This design was run with modified .lib files in place of the original ASAP7 PDK's. Gate delays, capacitances and power were changed (see the excerpt below), so these are not the results of the original ASAP7. The PDK's .lef, .gds and wire RC files are unchanged.

**config.mk**
```make
export PLATFORM = asap7
export DESIGN_NAME = instruction_fetch_unit
export DESIGN_NICKNAME = d
export VERILOG_FILES = /design/src/rtl/instruction_fetch_unit.sv
export SDC_FILE = /design/constraint.sdc
export NUM_CORES = 1
export LEC_CHECK = 0
export BC_NLDM_LIB_FILES = /design/modified/asap7sc7p5t_AO_RVT_FF_nldm_211120.lib /design/modified/asap7sc7p5t_INVBUF_RVT_FF_nldm_220122.lib /design/modified/asap7sc7p5t_OA_RVT_FF_nldm_211120.lib /design/modified/asap7sc7p5t_SIMPLE_RVT_FF_nldm_211120.lib /design/modified/asap7sc7p5t_SEQ_RVT_FF_nldm_220123.lib
export BUFFER_PORTS_ARGS = -buffer_cell BUFx2_ASAP7_75t_R
export CORE_MARGIN = 1
export CORE_UTILIZATION = 35
export CORNER = BC
export DETAILED_ROUTE_END_ITERATION = 8
export PLACE_DENSITY = 0.62
export SLEW_MARGIN = 20
export SYNTH_ARGS = -nofsm -noshare
export SYNTH_HDL_FRONTEND = slang
export SYNTH_SLANG_ARGS = --single-unit
```
**constraint.sdc**
```tcl
# times in ps, capacitances in fF
create_clock -name Clk -period 305 [get_ports Clk]
set_clock_uncertainty 5 [all_clocks]
set_input_delay 61 -clock Clk [delete_from_list [all_inputs] [get_ports Clk]]
set_output_delay 61 -clock Clk [all_outputs]
set_load 5 [all_outputs]
```
**src/rtl/instruction_fetch_unit.sv**
```systemverilog
// rtl/instruction_fetch_unit.sv - PC owner and fetch FIFO feeding decode over valid/ready
//
// Ports:
//   Clk, Reset                    clock, synchronous active-high reset
//   ImemAddress / ImemInstruction word index out, combinational instruction word back
//   IfValid, IfInstr, IfPC,       head of the fetch FIFO; instr/pc read 0 while empty
//   IfPCPlus4
//   IdReady                       decode accepts the head this cycle
//   BranchTaken, BranchTarget     redirect pulse and byte target (low two bits ignored)
//   PerfFetchCount,               saturating push / stall counters, present only when
//   PerfStallCount                FETCH_PERF_EN is defined
module instruction_fetch_unit #(
    parameter logic [31:0] RESET_PC   = 32'h0000_0000,
    parameter int          DEPTH      = 2,
    parameter int          IMEM_WORDS = 128
) (
    input  logic        Clk,
    input  logic        Reset,
    output logic [31:0] ImemAddress,
    input  logic [31:0] ImemInstruction,
    output logic        IfValid,
    output logic [31:0] IfInstr,
    output logic [31:0] IfPC,
    output logic [31:0] IfPCPlus4,
    input  logic        IdReady,
    input  logic        BranchTaken,
    input  logic [31:0] BranchTarget
`ifdef FETCH_PERF_EN
    ,
    output logic [31:0] PerfFetchCount,
    output logic [31:0] PerfStallCount
`endif
);

    localparam int PW = (DEPTH > 1) ? $clog2(DEPTH) : 1;
    localparam int CW = $clog2(DEPTH) + 1;

    logic [31:0]   pc_q, pc_d;
    logic [CW-1:0] count_q, count_d;
    logic [PW-1:0] rd_ptr_q, rd_ptr_d;
    logic [PW-1:0] wr_ptr_q, wr_ptr_d;
    logic [31:0]   fifo_instr_q [DEPTH];
    logic [31:0]   fifo_instr_d [DEPTH];
    logic [31:0]   fifo_pc_q    [DEPTH];
    logic [31:0]   fifo_pc_d    [DEPTH];

    logic pop;
    logic push;

    assign IfValid   = (count_q != '0);
    assign IfInstr   = IfValid ? fifo_instr_q[rd_ptr_q] : 32'h0;
    assign IfPC      = IfValid ? fifo_pc_q[rd_ptr_q]    : 32'h0;
    assign IfPCPlus4 = IfPC + 32'd4;

    // Only the word index wraps; pc_q keeps counting through the full 32-bit space.
    assign ImemAddress = {2'b00, pc_q[31:2]} & 32'(IMEM_WORDS - 1);

    // A pop frees a slot in the same cycle, so a full FIFO can still accept.
    assign pop  = IfValid & IdReady;
    assign push = !BranchTaken & ((count_q < CW'(DEPTH)) | pop);

    always_comb begin
        pc_d         = pc_q;
        count_d      = count_q;
        rd_ptr_d     = rd_ptr_q;
        wr_ptr_d     = wr_ptr_q;
        fifo_instr_d = fifo_instr_q;
        fifo_pc_d    = fifo_pc_q;
        if (BranchTaken) begin
            // Flush wins over the pop; a head popped this cycle was already delivered.
            pc_d     = BranchTarget & 32'hFFFF_FFFC;
            count_d  = '0;
            rd_ptr_d = '0;
            wr_ptr_d = '0;
        end else begin
            if (push) begin
                fifo_instr_d[wr_ptr_q] = ImemInstruction;
                fifo_pc_d[wr_ptr_q]    = pc_q;
                wr_ptr_d               = wr_ptr_q + PW'(1);
                pc_d                   = pc_q + 32'd4;
            end
            if (pop) begin
                rd_ptr_d = rd_ptr_q + PW'(1);
            end
            count_d = count_q + CW'(push) - CW'(pop);
        end
    end

    always_ff @(posedge Clk) begin
        if (Reset) begin
            pc_q     <= RESET_PC;
            count_q  <= '0;
            rd_ptr_q <= '0;
            wr_ptr_q <= '0;
            for (int i = 0; i < DEPTH; i++) begin
                fifo_instr_q[i] <= 32'h0;
                fifo_pc_q[i]    <= 32'h0;
            end
        end else begin
            pc_q         <= pc_d;
            count_q      <= count_d;
            rd_ptr_q     <= rd_ptr_d;
            wr_ptr_q     <= wr_ptr_d;
            fifo_instr_q <= fifo_instr_d;
            fifo_pc_q    <= fifo_pc_d;
        end
    end

`ifdef FETCH_PERF_EN
    logic [31:0] perf_fetch_q, perf_fetch_d;
    logic [31:0] perf_stall_q, perf_stall_d;

    assign PerfFetchCount = perf_fetch_q;
    assign PerfStallCount = perf_stall_q;

    always_comb begin
        perf_fetch_d = perf_fetch_q;
        perf_stall_d = perf_stall_q;
        if (push && (perf_fetch_q != 32'hFFFF_FFFF)) begin
            perf_fetch_d = perf_fetch_q + 32'd1;
        end
        if (IfValid && !IdReady && (perf_stall_q != 32'hFFFF_FFFF)) begin
            perf_stall_d = perf_stall_q + 32'd1;
        end
    end

    always_ff @(posedge Clk) begin
        if (Reset) begin
            perf_fetch_q <= 32'h0;
            perf_stall_q <= 32'h0;
        end else begin
            perf_fetch_q <= perf_fetch_d;
            perf_stall_q <= perf_stall_d;
        end
    end
`endif

endmodule

```
**asap7_excerpts/config.mk**
```make
# From asap7/config.mk (excerpt)
# The design's config.mk overrides what is set with ?=.
export DONT_USE_CELLS          = *x1p*_ASAP7* *xp*_ASAP7*
export DONT_USE_CELLS          += SDF* ICG*
export IO_PLACER_H             ?= M4
export IO_PLACER_V             ?= M5
export MIN_ROUTING_LAYER       ?= M2
export MIN_CLK_ROUTING_LAYER   ?= M4
export MAX_ROUTING_LAYER       ?= M7
```
**asap7_excerpts/tech.lef**
```lef
# From asap7/lef/asap7_tech_1x_201209.lef (excerpt)
LAYER M1
  TYPE ROUTING ;
  DIRECTION VERTICAL ;
  PITCH 0.036 ;
  WIDTH 0.018 ;
END M1
LAYER M2
  TYPE ROUTING ;
  DIRECTION HORIZONTAL ;
  WIDTH 0.018 ;
  PITCH 0.045 0.036 ;
END M2
LAYER M3
  TYPE ROUTING ;
  DIRECTION VERTICAL ;
  PITCH 0.036 ;
  WIDTH 0.018 ;
END M3
LAYER M4
  TYPE ROUTING ;
  DIRECTION HORIZONTAL ;
  PITCH 0.048 ;
  WIDTH 0.024 ;
END M4
LAYER M5
  TYPE ROUTING ;
  DIRECTION VERTICAL ;
  PITCH 0.048 ;
  WIDTH 0.024 ;
END M5
LAYER M6
  TYPE ROUTING ;
  DIRECTION HORIZONTAL ;
  PITCH 0.064 ;
  WIDTH 0.032 ;
END M6
LAYER M7
  TYPE ROUTING ;
  DIRECTION VERTICAL ;
  PITCH 0.064 ;
  WIDTH 0.032 ;
  TYPE ROUTING ;
  DIRECTION VERTICAL ;
END M7
# From asap7/lef/asap7sc7p5t_28_R_1x_220121a.lef (excerpt)
SITE asap7sc7p5t
  CLASS CORE ;
  SIZE 0.054 BY 0.270 ;
END asap7sc7p5t
```
**asap7_excerpts/setRC.tcl**
```tcl
# From asap7/setRC.tcl (excerpt)
# Resistance in kohm and capacitance in fF, per um of wire. Final timing uses extracted values instead.
set_layer_rc -layer M2 -resistance 4.62311E-02 -capacitance 1.84542E-01
set_layer_rc -layer M3 -resistance 3.63251E-02 -capacitance 1.53955E-01
set_layer_rc -layer M4 -resistance 2.03083E-02 -capacitance 1.89434E-01
set_layer_rc -layer M5 -resistance 1.93005E-02 -capacitance 1.71593E-01
set_layer_rc -layer M6 -resistance 1.18619E-02 -capacitance 1.76146E-01
set_layer_rc -layer M7 -resistance 1.25311E-02 -capacitance 1.47030E-01
set_wire_rc -signal -resistance 3.23151E-02 -capacitance 1.73323E-01
set_wire_rc -clock -resistance 5.13971E-02 -capacitance 1.44549E-01
```
**asap7_excerpts/modified/cells.lib**
```liberty
/* modified .lib (not the original values) */
/* An excerpt, not the whole library; the values are the modified ones that the flow read. It holds,
   for a selection of cell families, the type with the most total area after synthesis (run 1). It
   also covers part of the worst setup path after layout (run 1). Delay tables are given for some
   arcs of that path, cut to the rows and columns near its slews and loads. Of an arc's conditions,
   only those that set its delay on the path are kept. The other tables are samples, cut to their
   first index points. Units and nominal conditions, the same in each file, are given once. Other
   cells, attributes and tables are omitted. */
/* /design/modified/asap7sc7p5t_AO_RVT_FF_nldm_211120.lib (modified) */
library (asap7sc7p5t_AO_RVT_FF_nldm_211120) {
  delay_model : table_lookup;
  capacitive_load_unit (1,ff);
  leakage_power_unit : "1pW";
  time_unit : "1ps";
  voltage_unit : "1V";
  nom_voltage : 0.77;
  lu_table_template (delay_template_7x7_x1) {
    variable_1 : input_net_transition;
    variable_2 : total_output_net_capacitance;
  }
  cell (AO21x1_ASAP7_75t_R) {
    area : 0.08748;
    leakage_power () {
      value : 60.6912;
    }
    pin (Y) {
      direction : output;
      function : "(A1 * A2) + (B)";
      timing () {
        related_pin : "A1";
        timing_sense : positive_unate;
        timing_type : combinational;
        cell_rise (delay_template_7x7_x1) {
          index_1 ("5, 10, 20");
          index_2 ("0.72, 1.44");
          values ( \
            "11.8133, 13.9926", \
            "12.6544, 14.8373", \
            "14.0471, 16.2699" \
          );
        }
      }
    }
    pin (A1) {
      direction : input;
      capacitance : 0.632408;
    }
    pin (A2) {
      direction : input;
      capacitance : 0.646856;
    }
    pin (B) {
      direction : input;
      capacitance : 0.647152;
    }
  }
}
/* /design/modified/asap7sc7p5t_INVBUF_RVT_FF_nldm_220122.lib (modified) */
library (asap7sc7p5t_INVBUF_RVT_FF_nldm_211120) {
  lu_table_template (delay_template_7x7_x1) {
    variable_1 : input_net_transition;
    variable_2 : total_output_net_capacitance;
  }
  cell (BUFx2_ASAP7_75t_R) {
    area : 0.0729;
    leakage_power () {
      value : 60.0152;
    }
    pin (Y) {
      direction : output;
      function : "A";
    }
    pin (A) {
      direction : input;
      capacitance : 0.669369;
    }
  }
  cell (BUFx6f_ASAP7_75t_R) {
    area : 0.1458;
    pin (Y) {
      direction : output;
      function : "A";
      timing () {
        related_pin : "A";
        timing_sense : positive_unate;
        timing_type : combinational;
        cell_rise (delay_template_7x7_x1) {
          index_1 ("5, 10");
          index_2 ("2.88, 5.76, 11.52");
          values ( \
            "10.6206, 12.2344, 15.025", \
            "12.1174, 13.723, 16.4894" \
          );
        }
      }
    }
    pin (A) {
      direction : input;
      capacitance : 1.54647;
    }
  }
  cell (INVx1_ASAP7_75t_R) {
    area : 0.04374;
    leakage_power () {
      value : 22.5052;
    }
    pin (Y) {
      direction : output;
      function : "!A";
      timing () {
        related_pin : "A";
        timing_sense : negative_unate;
        timing_type : combinational;
        cell_rise (delay_template_7x7_x1) {
          index_1 ("5, 10, 20");
          index_2 ("0.72, 1.44, 2.88");
          values ( \
            "6.17767, 8.52665, 13.1263", \
            "7.93568, 10.5269, 15.1058", \
            "10.4236, 13.8655, 19.2892" \
          );
        }
      }
    }
    pin (A) {
      direction : input;
      capacitance : 0.806785;
    }
  }
}
/* /design/modified/asap7sc7p5t_OA_RVT_FF_nldm_211120.lib (modified) */
library (asap7sc7p5t_OA_RVT_FF_nldm_211120) {
  lu_table_template (delay_template_7x7_x1) {
    variable_1 : input_net_transition;
    variable_2 : total_output_net_capacitance;
  }
  power_lut_template (power_template_7x7_x1) {
    variable_1 : input_transition_time;
    variable_2 : total_output_net_capacitance;
  }
  cell (OA211x2_ASAP7_75t_R) {
    area : 0.11664;
    leakage_power () {
      value : 75.8103;
    }
    pin (Y) {
      direction : output;
      function : "(A1 * B * C) + (A2 * B * C)";
      timing () {
        related_pin : "C";
        timing_sense : positive_unate;
        timing_type : combinational;
        when : "(A1 * !A2 * B)";
        cell_rise (delay_template_7x7_x1) {
          index_1 ("10, 20");
          index_2 ("2.88, 5.76, 11.52");
          values ( \
            "25.5153, 30.6279, 39.5364", \
            "26.9528, 32.0542, 40.9685" \
          );
        }
      }
      internal_power () {
        related_pin : "C";
        when : "(!A1 * A2 * B)";
        rise_power (power_template_7x7_x1) {
          index_1 ("5, 10");
          index_2 ("1.44, 2.88, 5.76");
          values ( \
            "0.24429, 0.250676, 0.260505", \
            "0.242024, 0.248194, 0.258109" \
          );
        }
      }
    }
    pin (A1) {
      direction : input;
      capacitance : 0.627753;
    }
    pin (A2) {
      direction : input;
      capacitance : 0.661686;
    }
    pin (B) {
      direction : input;
      capacitance : 0.50694;
    }
    pin (C) {
      direction : input;
      capacitance : 0.518823;
    }
  }
}
/* /design/modified/asap7sc7p5t_SIMPLE_RVT_FF_nldm_211120.lib (modified) */
library (asap7sc7p5t_SIMPLE_RVT_FF_nldm_250407) {
  lu_table_template (delay_template_7x7) {
    variable_1 : input_net_transition;
    variable_2 : total_output_net_capacitance;
  }
  power_lut_template (power_template_7x7) {
    variable_1 : input_transition_time;
    variable_2 : total_output_net_capacitance;
  }
  cell (AND2x2_ASAP7_75t_R) {
    area : 0.08748;
    cell_leakage_power : 38.3836;
    leakage_power () {
      value : 38.3836;
    }
    pin (Y) {
      direction : output;
      function : "(A * B)";
    }
    pin (A) {
      direction : input;
      capacitance : 0.791738;
    }
    pin (B) {
      direction : input;
      capacitance : 0.807815;
    }
  }
  cell (AND3x4_ASAP7_75t_R) {
    area : 0.20412;
    pin (Y) {
      direction : output;
      function : "(A * B * C)";
      timing () {
        related_pin : "B";
        timing_sense : positive_unate;
        timing_type : combinational;
        cell_rise (delay_template_7x7) {
          index_1 ("10, 20, 40");
          index_2 ("2.88, 5.76");
          values ( \
            "15.4156, 17.5399", \
            "16.9257, 19.0438", \
            "19.2663, 21.4273" \
          );
        }
      }
    }
    pin (A) {
      direction : input;
      capacitance : 1.51936;
    }
    pin (B) {
      direction : input;
      capacitance : 1.45699;
    }
    pin (C) {
      direction : input;
      capacitance : 1.50667;
    }
  }
  cell (NAND2x1_ASAP7_75t_R) {
    area : 0.08748;
    cell_leakage_power : 53.3066;
    leakage_power () {
      value : 53.3066;
    }
    pin (Y) {
      direction : output;
      function : "(!A) + (!B)";
      timing () {
        related_pin : "A";
        timing_sense : negative_unate;
        timing_type : combinational;
        cell_rise (delay_template_7x7) {
          index_1 ("10, 20, 40");
          index_2 ("0.72, 1.44, 2.88");
          values ( \
            "9.6758, 11.7504, 15.7866", \
            "12.6631, 15.1316, 19.3269", \
            "16.9873, 20.1598, 25.6261" \
          );
        }
      }
      internal_power () {
        related_pin : "B";
        rise_power (power_template_7x7) {
          index_1 ("5, 10, 20");
          index_2 ("0.72, 1.44, 2.88");
          values ( \
            "0.220143, 0.240688, 0.259485", \
            "0.200784, 0.218608, 0.23934", \
            "0.193939, 0.204603, 0.218908" \
          );
        }
      }
    }
    pin (A) {
      direction : input;
      capacitance : 1.20846;
    }
    pin (B) {
      direction : input;
      capacitance : 1.21022;
    }
  }
  cell (NOR2x1_ASAP7_75t_R) {
    area : 0.08748;
    cell_leakage_power : 34.4047;
    leakage_power () {
      value : 34.4047;
    }
    pin (Y) {
      direction : output;
      function : "(!A * !B)";
      timing () {
        related_pin : "A";
        timing_sense : negative_unate;
        timing_type : combinational;
        cell_rise (delay_template_7x7) {
          index_1 ("5, 10");
          index_2 ("0.72, 1.44, 2.88");
          values ( \
            "6.52121, 8.33682, 11.8879", \
            "7.69256, 9.56612, 13.135" \
          );
        }
      }
    }
    pin (A) {
      direction : input;
      capacitance : 1.59058;
    }
    pin (B) {
      direction : input;
      capacitance : 1.61212;
    }
  }
  cell (OR2x2_ASAP7_75t_R) {
    area : 0.08748;
    cell_leakage_power : 39.5156;
    leakage_power () {
      value : 39.5156;
    }
    pin (Y) {
      direction : output;
      function : "(A) + (B)";
      timing () {
        related_pin : "A";
        timing_sense : positive_unate;
        timing_type : combinational;
        cell_rise (delay_template_7x7) {
          index_1 ("5, 10");
          index_2 ("1.44, 2.88, 5.76");
          values ( \
            "10.9984, 12.812, 16.0091", \
            "12.2002, 14.0091, 17.2121" \
          );
        }
      }
    }
    pin (A) {
      direction : input;
      capacitance : 0.752096;
    }
    pin (B) {
      direction : input;
      capacitance : 0.749375;
    }
  }
  cell (TIELOx1_ASAP7_75t_R) {
    area : 0.04374;
    cell_leakage_power : 0.712171;
    leakage_power () {
      value : 0.712171;
    }
    pin (L) {
      direction : output;
      function : "0";
    }
  }
  cell (XNOR2x2_ASAP7_75t_R) {
    area : 0.16038;
    cell_leakage_power : 61.746;
    leakage_power () {
      value : 61.746;
    }
    pin (Y) {
      direction : output;
      function : "(A * B) + (!A * !B)";
    }
    pin (A) {
      direction : input;
      capacitance : 1.22293;
    }
    pin (B) {
      direction : input;
      capacitance : 1.1462;
    }
  }
  cell (XOR2x2_ASAP7_75t_R) {
    area : 0.16038;
    pin (Y) {
      direction : output;
      function : "(A * !B) + (!A * B)";
      timing () {
        related_pin : "A";
        timing_sense : non_unate;
        timing_type : combinational;
        cell_rise (delay_template_7x7) {
          index_1 ("5, 10, 20");
          index_2 ("1.44, 2.88");
          values ( \
            "20.8891, 23.227", \
            "22.216, 24.5576", \
            "24.5237, 26.8672" \
          );
        }
      }
    }
    pin (A) {
      direction : input;
      capacitance : 1.12528;
    }
    pin (B) {
      direction : input;
      capacitance : 1.22237;
    }
  }
}
/* /design/modified/asap7sc7p5t_SEQ_RVT_FF_nldm_220123.lib (modified) */
library (asap7sc7p5t_SEQ_RVT_FF_nldm_220123) {
  lu_table_template (delay_template_7x7) {
    variable_1 : input_net_transition;
    variable_2 : total_output_net_capacitance;
  }
  power_lut_template (passive_power_template_7x1) {
    variable_1 : input_transition_time;
  }
  cell (DFFHQNx1_ASAP7_75t_R) {
    area : 0.2916;
    leakage_power () {
      value : 100.968;
    }
    pin (QN) {
      direction : output;
      function : "IQN";
    }
    pin (CLK) {
      direction : input;
      capacitance : 0.720374;
      internal_power () {
        when : "(!D * !QN)";
        fall_power (passive_power_template_7x1) {
          index_1 ("5, 10");
          values ( \
            "0.649645, 0.644401" \
          );
        }
      }
    }
    pin (D) {
      direction : input;
      capacitance : 0.857463;
    }
    ff (IQN,IQNN) {
      clocked_on : "CLK";
      next_state : "!D";
    }
  }
  cell (DFFHQNx3_ASAP7_75t_R) {
    area : 0.32076;
    pin (QN) {
      direction : output;
      function : "IQN";
      timing () {
        related_pin : "CLK";
        timing_sense : non_unate;
        timing_type : rising_edge;
        cell_fall (delay_template_7x7) {
          index_1 ("10, 20");
          index_2 ("5.76, 11.52, 23.04");
          values ( \
            "47.6666, 54.7647, 65.4761", \
            "50.0032, 57.1024, 67.7984" \
          );
        }
      }
    }
    pin (CLK) {
      direction : input;
      capacitance : 0.7206;
    }
    pin (D) {
      direction : input;
      capacitance : 0.857865;
    }
    ff (IQN,IQNN) {
      clocked_on : "CLK";
      next_state : "!D";
    }
  }
}
```
(results with the modified .lib)
# The excerpt's cells in the synthesized netlist (run 1)
# cell n area_um2
set synth_cell_usage {}
lappend synth_cell_usage {DFFHQNx1 158 46.073}
lappend synth_cell_usage {OA211x2 189 22.045}
lappend synth_cell_usage {NAND2x1 173 15.134}
lappend synth_cell_usage {BUFx2 139 10.133}
lappend synth_cell_usage {INVx1 99 4.330}
lappend synth_cell_usage {OR2x2 41 3.587}
lappend synth_cell_usage {XNOR2x2 19 3.047}
lappend synth_cell_usage {XOR2x2 18 2.887}
lappend synth_cell_usage {AND2x2 31 2.712}
lappend synth_cell_usage {AO21x1 16 1.400}
lappend synth_cell_usage {NOR2x1 16 1.400}
lappend synth_cell_usage {AND3x4 1 0.204}
lappend synth_cell_usage {BUFx6f 1 0.146}
lappend synth_cell_usage {TIELOx1 1 0.044}
lappend synth_cell_usage {{other types (15)} 115 12.072}
lappend synth_cell_usage {total 1017 125.213}

# Slew, load and delay along the final worst setup path (run 1)
# Extracted parasitics: loads include the wires, and delays are computed at the effective capacitance, not at the whole load.
dict set report layout_path_start {
  path_type {register to output}
  launch_clock_arrival_ps 65.0
}
# cell arc edges wire_delay_in_ps input_slew_ps fanout load_cap_fF cell_delay_ps t_out_ps
set layout_path_arcs {}
lappend layout_path_arcs {DFFHQNx3 {CLK to QN} {rise to fall} 0.0 14.2 4 5.87 48.7 113.7}
lappend layout_path_arcs {BUFx6f {A to Y} {fall to fall} 0.3 23.8 4 7.32 18.5 132.4}
lappend layout_path_arcs {BUFx12f {A to Y} {fall to fall} 0.7 10.2 9 13.21 14.0 147.0}
lappend layout_path_arcs {NAND2x1 {A to Y} {fall to rise} 3.2 14.3 1 0.57 10.5 160.7}
lappend layout_path_arcs {OA211x2 {C to Y} {rise to rise} 0.0 10.7 3 2.90 25.6 186.3}
lappend layout_path_arcs {AND4x1 {D to Y} {rise to rise} 0.2 15.9 2 2.14 20.1 206.5}
lappend layout_path_arcs {AND4x1 {D to Y} {rise to rise} 0.2 13.8 1 1.57 18.6 225.3}
lappend layout_path_arcs {AND3x4 {C to Y} {rise to rise} 0.1 11.2 4 6.42 17.6 243.0}
lappend layout_path_arcs {AND3x4 {B to Y} {rise to rise} 1.7 13.3 2 2.86 15.8 260.5}
lappend layout_path_arcs {XOR2x2 {A to Y} {rise to rise} 0.2 7.6 1 1.59 21.8 282.5}
lappend layout_path_arcs {BUFx6f {A to Y} {rise to rise} 0.1 8.4 1 5.18 12.8 295.4}
dict set report layout_capture {
  arrival_ps 295.8
  t_required_ps 239.0
  path_slack_ps -56.8
}

(results with the modified .lib)
==> out/results.md, run 1 <==
| Result | Reported | Unit |
|---|---|---|
| Number of filler instances in the final layout | 1786 | - |
| Crit Path Category | register to output pin | - |
| Pin count of the biggest net entering global routing | 51 | - |
| Count of distinct cell types in the synthesized netlist | 29 | - |
| Leading cell type in the layout, fill and taps excluded | OA211x2_ASAP7_75t_R | - |
| Total of buffers placed on input and output ports | 165 | - |
| Die width | 20.9 | um |
| Std-Cell Rows | 69 | - |
| Commonest cells after routing, fill and taps aside | OA211x2_ASAP7_75t_R, NAND2x1_ASAP7_75t_R, DFFHQNx1_ASAP7_75t_R | - |
| Cell-by-cell trace of the critical path | BUFx6f > BUFx12f > NAND2x1 > OA211x2 > AND4x1 > AND4x1 > AND3x4 > AND3x4 > XOR2x2 > BUFx6f | - |
| Slew @ Worst Pin | 91.6 | ps |
| Clock slew at the register clock pins of the worst setup and hold paths | 14 | ps |
| Worst Path Arrival | 296 | ps |
| Startpoint type of the worst setup path | register | - |
| Maximum VDD drop | 4.28 | mV |
| Fraction of final layout cells with drive strength greater than 1 | 51.7 | % |
| Min setup slack post-route | -56.8 | ps |
| DRC violations left | 0 | - |
| Flop2flop setup slack | 45 | ps |
| Clock tree sinks | 158 | - |
| Syn Std Cell Area | 125 | um^2 |
| Number of buffers on the longest clock path | 2 | - |
| Count of endpoints failing hold in the final timing report | 0 | - |
| Largest driver fanout on the critical path | 9 | - |
| Worst skew pair latency | 65 | ps |
| Mean area per synthesized cell | 0.123 | um^2 |
| Leakage power figure | 68.8 | nW |
| Worst path buffer plus inverter count | 3 | - |
| Number of nets at the end of the flow | 1225 | - |
| Grt total ovfl | 0 | - |
| WHS | 5.44 | ps |
| Count of final max-slew check failures | 0 | - |
| Vias in the first global route | 8288 | - |
| Number of primary I/O pins | 197 | - |
| Max-Cap Viols | 0 | - |
| Via Count | 9115 | - |
| Remaining antenna violation count | 0 | - |
| First-pass GRT wire length | 4340 | um |
| Via density per instance | 6.97 | - |
| Post-CTS Hold Buffers | 0 | - |
| Async SR Flop Fraction | 0 | % |
| Result of the run | complete, but fails checks | - |
| CTS tree | done | - |
| Setup Viol. Count Final | 47 | - |
| Final cell utilization of the core | 42.4 | % |
| Final Wtd Congestion | 0.558 | - |
| Level count of the clock H-tree | 4 | - |
| PwrDens | 12400 | nW/um^2 |
| Shortest clock period the worst path allows after layout | 362 | ps |
| Number of buffers created by CTS | 17 | - |
| Classification of the worst-slack hold path | primary input to register | - |
| Critical path capture point type | output pin | - |
| Unrepaired setup endpoints after global routing | yes | - |
| Failing checks | negative setup slack | - |
| CP required | 239 | ps |
| Yosys Warn Count | 1 | - |
| Post-DP HPWL | 2090 | um |
| Core region area | 351 | um^2 |
| Iter 0 DRT Violations | 251 | - |
| Chip Height | 20.9 | um |
| Clock root buffer | BUFx4_ASAP7_75t_R | - |
| Starting utilization of the core area | 35.7 | % |
| Cells after synthesis | 1017 | - |
| Max Clk Rate | 2760 | MHz |
| Post-route cell area | 149 | um^2 |
| Gr usage total | 7.82 | % |
| Max stage delay cell, worst path | DFFHQNx3_ASAP7_75t_R | - |
| Primary FF master, synth | DFFHQNx1_ASAP7_75t_R | - |
| Flip-flop and latch count after synthesis | 158 | - |
| Cell family with most CP delay | simple AND/OR/NAND/NOR gates | - |
| Final period util | 119 | % |
| Drt pass-1 iters | 3 | - |
| Aggregate routed wire length | 2870 | um |
| Die area | 437 | um^2 |
| Final antenna diode count | 0 | - |
| Largest incremental delay on the critical path | 49 | ps |
| Part of the Yosys area used for sequential elements | 36.8 | % |
| Post-placement cell area | 138 | um^2 |
| Worst-case headroom to the max-slew limit | 71.4 | % |
| Area delta synth->final | 18.8 | % |
| Wire length per cell after detailed routing | 2.19 | um |
[kinds of logic after synthesis]
| logic type | Yosys count | share of synthesized area (%) |
|---|---|---|
| AO/OA/AOI/OAI | 247 | 22.7 |
| flip-flops | 158 | 36.8 |
| XOR/XNOR | 38 | 4.88 |
| AND/OR/NAND/NOR | 328 | 23.5 |
| other | 1 | 0.0349 |
| buffers and inverters | 245 | 12.1 |
[worst reg2reg max path, stage delays in order (launching register included)]
cell and delay, ps:
DFFHQNx1_ASAP7_75t_R 46, OR5x1_ASAP7_75t_R 33, OR5x1_ASAP7_75t_R 38, OR3x1_ASAP7_75t_R 28, OR5x1_ASAP7_75t_R 44, OR4x1_ASAP7_75t_R 29
XNOR2x1_ASAP7_75t_R 14, AO32x1_ASAP7_75t_R 23
[what timing repair did]
action,4_1_cts,5_1_grt
gates cloned,2,0
gates resized for setup,110,26
setup buffers,9,4
pin swaps,27,29
setup endpoints to repair,55,57
[final cells by class]
cell class	count	area, um^2	area share [%]
multi-input combinational	613	65.6	44.1
sequential	158	46.1	31.0
timing repair buffer	239	21.9	14.7
clock buffer	25	4.75	3.20
inverter	99	4.36	2.93
tap	138	4.02	2.71
tie	29	1.27	0.853
clock inverter	7	0.685	0.461
[worst paths after layout]
path,from,to,depth (start not counted)
max,rd_ptr_q,IfPCPlus4[31],10
min,BranchTarget[21],pc_q[21],2
max reg2reg,pc_q[2],pc_q[30],7
min reg2reg,fifo_instr_q[13],fifo_instr_q[13],2
[synthesized netlist by cell type, types with 5 or more instances]
cell type / count / area share [%]
OA211x2_ASAP7_75t_R: 189 / 18
NAND2x1_ASAP7_75t_R: 173 / 12
DFFHQNx1_ASAP7_75t_R: 158 / 37
BUFx2_ASAP7_75t_R: 139 / 8.1
INVx1_ASAP7_75t_R: 99 / 3.5
OR2x2_ASAP7_75t_R: 41 / 2.9
AND2x2_ASAP7_75t_R: 31 / 2.2
OR3x1_ASAP7_75t_R: 20 / 1.4
AND3x1_ASAP7_75t_R: 19 / 1.3
XNOR2x2_ASAP7_75t_R: 19 / 2.4
XOR2x2_ASAP7_75t_R: 18 / 2.3
AO21x1_ASAP7_75t_R: 16 / 1.1
NOR2x1_ASAP7_75t_R: 16 / 1.1
OAI21x1_ASAP7_75t_R: 12 / 1.1
AO32x1_ASAP7_75t_R: 11 / 1.0
OR4x1_ASAP7_75t_R: 10 / 0.82
AND4x1_ASAP7_75t_R: 8 / 0.65
OR5x1_ASAP7_75t_R: 8 / 0.75
AO22x1_ASAP7_75t_R: 6 / 0.63
BUFx3_ASAP7_75t_R: 6 / 0.42
AOI21x1_ASAP7_75t_R: 5 / 0.47
OA21x2_ASAP7_75t_R: 5 / 0.41
[flip-flops by register name (all words and copies together), names as in the netlist]
name          count
pc_q             30
fifo_pc_q        60
wr_ptr_q          1
fifo_instr_q     64
rd_ptr_q          1
count_q           2
[where the power goes]
group	switching (W)	internal, W	leakage, nW
registers	0.0000528	0.000751	17.3
clock network	0.000406	0.000281	3.46
logic	0.000206	0.000144	48.1
total	0.000665	0.00118	68.8
[stage by stage]
step	std cells	setup WS, ps	power [W]	TNS (ps)
after CTS	1305	-55.6	0.00185	-1236
after global placement	1262	-4.24	0.00116	-7.01
final	1308	-56.8	0.00184	-1397
after global routing	1308	-64.1	0.00189	-1716
after floorplan	1045	0.0594	0.00111	0
after detailed placement	1262	-5.87	0.00116	-13.5
[per-layer routing]
layer,wire [um],track usage (%),share of wire (%),vias to the layer above
M6,0,0,0,0
M4,230,2.65,8.0,131
M3,1300,14.6,45,433
M1,-,-,-,3638
M2,1220,18.8,43,4913
M7,0,0,0,-
M5,113,2.28,3.9,0
No activity file was read; power rests on OpenSTA's default activity.
==> inputs of run 2 (changes only) <==
- CTS_CLUSTER_SIZE: not set -> 28
- REMOVE_ABC_BUFFERS: not set -> 1
(results with the modified .lib)
==> run 2 against run 1 <==
  * The flow still finishes with violations (negative setup slack)
  * Sequential share of layout area shrank 0.54 points
  * Critical path depth grew 1
  * Sequential power is essentially flat
  * Fmax grew 1.1%
  * Via count grew 1.2%
  * Total power grew 1.4%
  * Critical endpoint is now IfPCPlus4[19]
  * Highest routed layer unchanged
==> out/results.md, run 2 (same netlist as run 1, synthesis figures left out) <==
| Result | Reported | Unit | Change |
|---|---|---|---|
| Largest incremental delay on the critical path | 45 | ps | was 49 ps |
| Clock root buffer | BUFx4_ASAP7_75t_R | - | unchanged |
| Worst setup path startpoint | rd_ptr_q | - | unchanged |
| Largest driver fanout on the critical path | 5 | - | was 9 |
| Max stage delay cell, worst path | DFFHQNx3_ASAP7_75t_R | - | unchanged |
| Classification of the worst-slack hold path | primary input to register | - | unchanged |
| Pin count of the biggest net entering global routing | 37 | - | was 51 |
| DRC violations left | 0 | - | unchanged |
| Critical path capture point type | output pin | - | unchanged |
| Aggregate routed wire length | 2910 | um | was 2870 um |
| Min setup slack post-route | -53.0 | ps | was -56.8 ps |
| Number of buffers on the longest clock path | 2 | - | unchanged |
| Number of primary I/O pins | 197 | - | unchanged |
| Maximum VDD drop | 4.14 | mV | was 4.28 mV |
| Clock tree sinks | 158 | - | unchanged |
| Starting utilization of the core area | 35.7 | % | unchanged |
| Worst Path Arrival | 292 | ps | was 296 ps |
| Registers with the highest flip-flop counts | fifo_instr_q: 64 flops, fifo_pc_q: 60 flops, pc_q: 30 flops | - | unchanged |
| Most common cell on crit path | BUFx6f_ASAP7_75t_R | - |  |
| Worst skew pair latency | 65 | ps | about the same |
| Count of endpoints failing hold in the final timing report | 0 | - | unchanged |
| Die area | 437 | um^2 | unchanged |
| Drt pass-1 iters | 5 | - | was 3 |
| Leakage power figure | 71.2 | nW | was 68.8 nW |
| Worst hold start | BranchTarget[31] | - | was BranchTarget[21] |
| Iter 0 DRT Violations | 214 | - | was 251 |
| Clock slew at the register clock pins of the worst setup and hold paths | 15 | ps | was 14 ps |
| Commonest cells after routing, fill and taps aside | OA211x2_ASAP7_75t_R, DFFHQNx1_ASAP7_75t_R, NAND2x1_ASAP7_75t_R | - | was OA211x2_ASAP7_75t_R, NAND2x1_ASAP7_75t_R, DFFHQNx1_ASAP7_75t_R |
| Vias in the first global route | 8553 | - | was 8288 |
| Max Clk Rate | 2790 | MHz | was 2760 MHz |
| Max-Cap Viols | 0 | - | unchanged |
| Number of nets at the end of the flow | 1237 | - | was 1225 |
| Final Wtd Congestion | 0.547 | - | was 0.558 |
| First-pass GRT wire length | 4440 | um | was 4340 um |
| Grt total ovfl | 0 | - | unchanged |
| Via density per instance | 6.99 | - | was 6.97 |
| M3 routed WL | 1390 | um | was 1300 um |
| Via Count | 9224 | - | was 9115 |
| Remaining antenna violation count | 0 | - | unchanged |
| Worst reg2reg startpoint | pc_q[5] | - | was pc_q[2] |
| Count of final max-slew check failures | 0 | - | unchanged |
| Post-layout power | 0.00187 | W | was 0.00184 W |
| Cell-by-cell trace of the critical path | BUFx4f > BUFx6f > NAND2x1 > OA211x2 > AND4x1 > AND4x2 > BUFx6f > AND3x4 > AND2x4 > XOR2x2 > BUFx6f | - | was BUFx6f > BUFx12f > NAND2x1 > OA211x2 > AND4x1 > AND4x1 > AND3x4 > AND3x4 > XOR2x2 > BUFx6f |
| Area delta synth->final | 20.9 | % | was 18.8% |
| Worst-case setup slack after placement | -0.779 | ps | was -5.87 ps |
| Startpoint type of the worst setup path | register | - | unchanged |
| Shortest clock period the worst path allows after layout | 358 | ps | was 362 ps |
| Worst-case headroom to the max-slew limit | 72.6 | % | was 71.4% |
| Final antenna diode count | 0 | - | unchanged |
| Setup Viol. Count Final | 47 | - | unchanged |
| Total of buffers placed on input and output ports | 165 | - | unchanged |
| Top layer used by detailed routing | M5 | - | unchanged |
| Number of filler instances in the final layout | 1841 | - | was 1786 |
| CTS tree | done | - | unchanged |
| Std-Cell Rows | 69 | - | unchanged |
| Core region area | 351 | um^2 | unchanged |
| Crit Path Category | register to output pin | - | unchanged |
| Fraction of final layout cells with drive strength greater than 1 | 52.7 | % | was 51.7% |
| Result of the run | complete, but fails checks | - | unchanged |
| Gr usage total | 8.02 | % | was 7.82% |
| Flip-flop and latch area | 46.1 | um^2 | about the same |
| Slew @ Worst Pin | 87.5 | ps | was 91.6 ps |
| Failing checks | negative setup slack | - | unchanged |
| PwrDens | 12300 | nW/um^2 | was 12400 nW/um^2 |
| Post-DP HPWL | 2080 | um | was 2090 um |
| Level count of the clock H-tree | 4 | - | unchanged |
| Die width | 20.9 | um | unchanged |
| Unrepaired setup endpoints after global routing | yes | - | unchanged |
| Flip-flop count of the largest register, all copies and words added | 64 | - | unchanged |
| Leading cell type in the layout, fill and taps excluded | OA211x2_ASAP7_75t_R | - | unchanged |
| Post-route M2 wirelength | 1180 | um | was 1220 um |
| Final period util | 117 | % | was 119% |
| Multi-input gate area in the final layout | 66.0 | um^2 | was 65.6 um^2 |
| Worst path buffer plus inverter count | 4 | - | was 3 |
| Chip Height | 20.9 | um | unchanged |
| Accumulated negative setup slack | -1196 | ps | was -1397 ps |
| Wire length per cell after detailed routing | 2.20 | um | was 2.19 um |
| Cell family with most CP delay | simple AND/OR/NAND/NOR gates | - | unchanged |
| CP required | 239 | ps | about the same |
| Top reg by flops | fifo_instr_q | - | unchanged |
| Amount of wire on M4 after detailed routing | 250 | um | was 230 um |
| Number of buffers created by CTS | 17 | - | unchanged |
run 2: changes by cell type in the layout (fill, tap and decap cells not counted), sizes merged:
cell     previous run  this run
BUF               264       273
INV               106       107
CKINVDC             0         2
run 2: layout make-up:
type                    count  share of cell area [%]
clock buffers              22                    2.94
clock inverters            10                   0.944
inverters                  99                    2.88
multi-input cells         613                    43.6
flip-flops and latches    158                    30.5
well taps                 138                    2.66
tie cells                  29                   0.838
repair buffers            251                    15.6
run 2: metal layers:
metal	global-route usage, %	vias to the layer above
M4	2.73	113
M5	2.12	0
M1	-	3661
M7	0	-
M3	15.9	473
M6	0	0
M2	18.4	4977
run 2: worst reg2reg max path, stage by stage (launching register included):
cell                  delay, ps
DFFHQNx1_ASAP7_75t_R         46
OR5x1_ASAP7_75t_R            35
OR5x1_ASAP7_75t_R            37
OR3x1_ASAP7_75t_R            29
OR5x1_ASAP7_75t_R            45
OR4x1_ASAP7_75t_R            29
XNOR2x1_ASAP7_75t_R          14
AO32x1_ASAP7_75t_R           23
run 2: path summary, 6_finish.rpt:
kind	to	slack [ps]	depth (start not counted)
hold reg to reg	pc_q[27]	46	2
setup / recovery	IfPCPlus4[19]	-53	11
setup reg to reg	pc_q[30]	39	7
hold / removal	pc_q[31]	5	2
run 2: through the flow:
stage	cell area, um^2	util [%]	cells	hold slack (ps)
CTS	151	42.9	1318	1.96
global placement	139	39.5	1272	45.4
detailed placement	139	39.5	1272	45.6
global route	151	43.1	1320	0.807
finish	151	43.1	1320	5.36
floorplan	116	-	899	43.4
run 2: timing repair:
item                                   in CTS  in global routing
cloned                                      4                  0
setup endpoints to repair                  54                 59
pin swaps                                  43                  7
resized for setup                         136                 23
setup buffers                              10                  1
endpoints found under the hold margin       0                  1
hold buffers                                0                  1
run 2: where the power goes:
part | leakage [nW] | switching (W) | internal [W]
Combinational | 50.4 | 0.000209 | 0.000150
Clock | 3.49 | 0.000428 | 0.000276
Sequential | 17.2 | 0.0000525 | 0.000751
==> inputs of run 3 (changes only) <==
--- a/config.mk
+++ b/config.mk
@@ -8,5 +8,7 @@
 export BC_NLDM_LIB_FILES = /design/modified/asap7sc7p5t_AO_RVT_FF_nldm_211120.lib /design/modified/asap7sc7p5t_INVBUF_RVT_FF_nldm_220122.lib /design/modified/asap7sc7p5t_OA_RVT_FF_nldm_211120.lib /design/modified/asap7sc7p5t_SIMPLE_RVT_FF_nldm_211120.lib /design/modified/asap7sc7p5t_SEQ_RVT_FF_nldm_220123.lib
-export BUFFER_PORTS_ARGS = -buffer_cell BUFx2_ASAP7_75t_R
+export BUFFER_PORTS_ARGS = -buffer_cell BUFx3_ASAP7_75t_R
+export CELL_PAD_IN_SITES_DETAIL_PLACEMENT = 1
+export CELL_PAD_IN_SITES_GLOBAL_PLACEMENT = 2
 export CORE_MARGIN = 1
-export CORE_UTILIZATION = 35
+export CORE_UTILIZATION = 32
 export CORNER = BC
@@ -14,3 +16,3 @@
 export DETAILED_ROUTE_END_ITERATION = 8
-export PLACE_DENSITY = 0.62
+export PLACE_DENSITY = 0.82
 export REMOVE_ABC_BUFFERS = 1
==> constraint.sdc (replaced) <==
# times in ps, capacitances in fF
create_clock -name Clk -period 305 [get_ports Clk]
set_clock_uncertainty 5 [all_clocks]
set_input_delay 30.5 -clock Clk [delete_from_list [all_inputs] [get_ports Clk]]
set_output_delay 30.5 -clock Clk [all_outputs]
set_load 5 [all_outputs]
(results with the modified .lib)
==> run 3 against run 2 <==
  * The flow still finishes with violations (negative setup slack)
  * Routed wire length up 12%
  * Sequential share of layout area down 1.9 points
  * Die area up 8.5%
  * Critical path type unchanged
==> out/results.md, run 3 (same netlist as run 1, synthesis figures left out) <==
| Result | Reported | Unit | Change |
|---|---|---|---|
| Worst Path Arrival | 301 | ps | was 292 ps |
| Final period util | 110 | % | was 117% |
| Die area | 474 | um^2 | was 437 um^2 |
| Clock root buffer | BUFx4_ASAP7_75t_R | - | unchanged |
| Registers with the highest flip-flop counts | fifo_instr_q: 64 flops, fifo_pc_q: 60 flops, pc_q: 30 flops | - | unchanged |
| Setup Viol. Count Final | 34 | - | was 47 |
| Count of final max-slew check failures | 0 | - | unchanged |
| Via density per instance | 6.83 | - | was 6.99 |
| Clock tree sinks | 158 | - | unchanged |
| Failing checks | negative setup slack | - | unchanged |
| Die width | 21.8 | um | was 20.9 um |
| Max Clk Rate | 2970 | MHz | was 2790 MHz |
| Largest incremental delay on the critical path | 46 | ps | was 45 ps |
| Cell-by-cell trace of the critical path | BUFx6f > BUFx6f > NAND2x1 > OA211x2 > AND4x1 > AND4x2 > BUFx6f > AND3x4 > AND3x1 > XOR2x2 > BUFx6f | - | was BUFx4f > BUFx6f > NAND2x1 > OA211x2 > AND4x1 > AND4x2 > BUFx6f > AND3x4 > AND2x4 > XOR2x2 > BUFx6f |
| Aggregate routed wire length | 3270 | um | was 2910 um |
| Post-DP HPWL | 2240 | um | was 2080 um |
| Number of buffers created by CTS | 17 | - | unchanged |
| Leakage power figure | 75.6 | nW | was 71.2 nW |
| Shortest clock period the worst path allows after layout | 336 | ps | was 358 ps |
| Min setup slack post-route | -31.3 | ps | was -53.0 ps |
| Worst skew pair latency | 65 | ps | about the same |
| Core region area | 383 | um^2 | was 351 um^2 |
| Final Wtd Congestion | 0.550 | - | was 0.547 |
| Number of stages on the worst hold path | 5 | - | was 2 |
| CP required | 270 | ps | was 239 ps |
| Post-route M2 wirelength | 1350 | um | was 1180 um |
| Critical path capture point type | output pin | - | unchanged |
| Clock slew at the register clock pins of the worst setup and hold paths | 15 | ps | about the same |
| Number of nets at the end of the flow | 1358 | - | was 1237 |
| WHS | 3.90 | ps | was 5.36 ps |
| Most common cell on crit path | BUFx6f_ASAP7_75t_R | - | unchanged |
| Level count of the clock H-tree | 4 | - | unchanged |
| Top reg by flops | fifo_instr_q | - | unchanged |
| Max-Cap Viols | 0 | - | unchanged |
| Number of primary I/O pins | 197 | - | unchanged |
| Wire length per cell after detailed routing | 2.26 | um | was 2.20 um |
| Area delta synth->final | 28.9 | % | was 20.9% |
| Worst-case headroom to the max-slew limit | 66.9 | % | was 72.6% |
| Fraction of final layout cells with drive strength greater than 1 | 57.5 | % | was 52.7% |
| M3 routed WL | 1570 | um | was 1390 um |
| Number of filler instances in the final layout | 2424 | - | was 1841 |
| Result of the run | complete, but fails checks | - | unchanged |
| Total of buffers placed on input and output ports | 165 | - | unchanged |
| Slew @ Worst Pin | 106 | ps | was 87.5 ps |
| Final antenna diode count | 0 | - | unchanged |
| Leading cell type in the layout, fill and taps excluded | BUFx3_ASAP7_75t_R | - | was OA211x2_ASAP7_75t_R |
| Starting utilization of the core area | 32.7 | % | was 35.7% |
| Max stage delay cell, worst path | DFFHQNx3_ASAP7_75t_R | - | unchanged |
| Iter 0 DRT Violations | 206 | - | was 214 |
| First-pass GRT wire length | 4960 | um | was 4440 um |
| Final cell utilization of the core | 42.1 | % | was 43.1% |
| Unrepaired setup endpoints after global routing | yes | - | unchanged |
| Chip Height | 21.8 | um | was 20.9 um |
| Flip-flop count of the largest register, all copies and words added | 64 | - | unchanged |
| Std-Cell Rows | 72 | - | was 69 |
| Count of endpoints failing hold in the final timing report | 0 | - | unchanged |
| CTS tree | done | - | unchanged |
| Amount of wire on M4 after detailed routing | 262 | um | was 250 um |
| Worst Reg-to-Reg Cells | 8 | - | was 7 |
| Pin count of the biggest net entering global routing | 54 | - | was 37 |
| PwrDens | 11900 | nW/um^2 | was 12300 nW/um^2 |
| Remaining antenna violation count | 0 | - | unchanged |
| Via Count | 9877 | - | was 9224 |
| Vias in the first global route | 9350 | - | was 8553 |
| Number of buffers on the longest clock path | 2 | - | unchanged |
| Drt pass-1 iters | 4 | - | was 5 |
| Gr usage total | 8.23 | % | was 8.02% |
| Startpoint type of the worst setup path | register | - | unchanged |
| Grt total ovfl | 0 | - | unchanged |
| DRC violations left | 0 | - | unchanged |
| Classification of the worst-slack hold path | primary input to register | - | unchanged |
| Commonest cells after routing, fill and taps aside | BUFx3_ASAP7_75t_R, OA211x2_ASAP7_75t_R, DFFHQNx1_ASAP7_75t_R | - | was OA211x2_ASAP7_75t_R, DFFHQNx1_ASAP7_75t_R, NAND2x1_ASAP7_75t_R |
| Maximum VDD drop | 4.02 | mV | was 4.14 mV |
| Crit Path Category | register to output pin | - | unchanged |
| Largest driver fanout on the critical path | 5 | - | unchanged |
==> run 3: cell type report <==
cell class / instances / area, um^2 / share of cell area [%]
timing repair buffer: 372 / 33.2 / 20.6
tap: 144 / 4.20 / 2.60
tie: 29 / 1.27 / 0.786
inverter: 99 / 4.36 / 2.70
multi-input combinational: 613 / 66.1 / 41.0
clock buffer: 23 / 4.77 / 2.95
sequential: 158 / 46.1 / 28.6
clock inverter: 9 / 1.34 / 0.831
==> run 3: timing repair <==
action | in CTS | in global routing
hold buffers | 134 | 0
setup buffers | 24 | 4
resized for setup | 54 | 37
setup endpoints to repair | 47 | 45
pin swaps | 31 | 29
endpoints found under the hold margin | 97 | 0
cloned | 5 | 0
==> run 3: power by group <==
part | total, W | internal [W] | switching, W
Clock | 0.000726 | 0.000292 | 0.000434
Combinational | 0.000396 | 0.000172 | 0.000223
Sequential | 0.000804 | 0.000751 | 0.0000530
Total | 0.00193 | 0.00122 | 0.000710
==> run 3: final timing paths <==
path | start | endpoint | slack (ps)
worst max-delay path | rd_ptr_q | IfPCPlus4[23] | -31
worst min-delay path | BranchTarget[3] | pc_q[3] | 4
worst max register to register | pc_q[5] | pc_q[31] | 37
worst min register to register | fifo_pc_q[8] | fifo_pc_q[8] | 47
==> run 3: routing by layer <==
layer  up-vias  share of wire, %  GRT usage (%)
M1        3902                 -              -
M2        5383                41           18.6
M3         475                48           16.5
M4         117               8.0           2.88
M5           0               2.8           2.07
M6           0                 0              0
M7           -                 0              0
==> run 3: per-stage QoR <==
step / setup slack [ps] / std cells / power, W / TNS [ps] / instance area [um^2]
2_1_floorplan: -273 / 899 / 0.00111 / -25872 / 116
3_3_place_gp: 12.2 / 1248 / 0.00117 / 0 / 139
3_5_place_dp: 10.4 / 1248 / 0.00117 / 0 / 139
4_1_cts: -33.9 / 1443 / 0.00193 / -490 / 159
5_1_grt: -40.9 / 1447 / 0.00198 / -875 / 161
6_report: -31.3 / 1447 / 0.00193 / -492 / 161
==> run 3: worst max-delay path: cells and delay by family, from the launching register on <==
kind / cells / cell delay [ps]
and+or+nand+nor: 5 / 81
buffers and inverters: 4 / 59
DFF: 1 / 46
AOI/OAI and AO/OA: 1 / 24
xor gates and xnor gates: 1 / 22
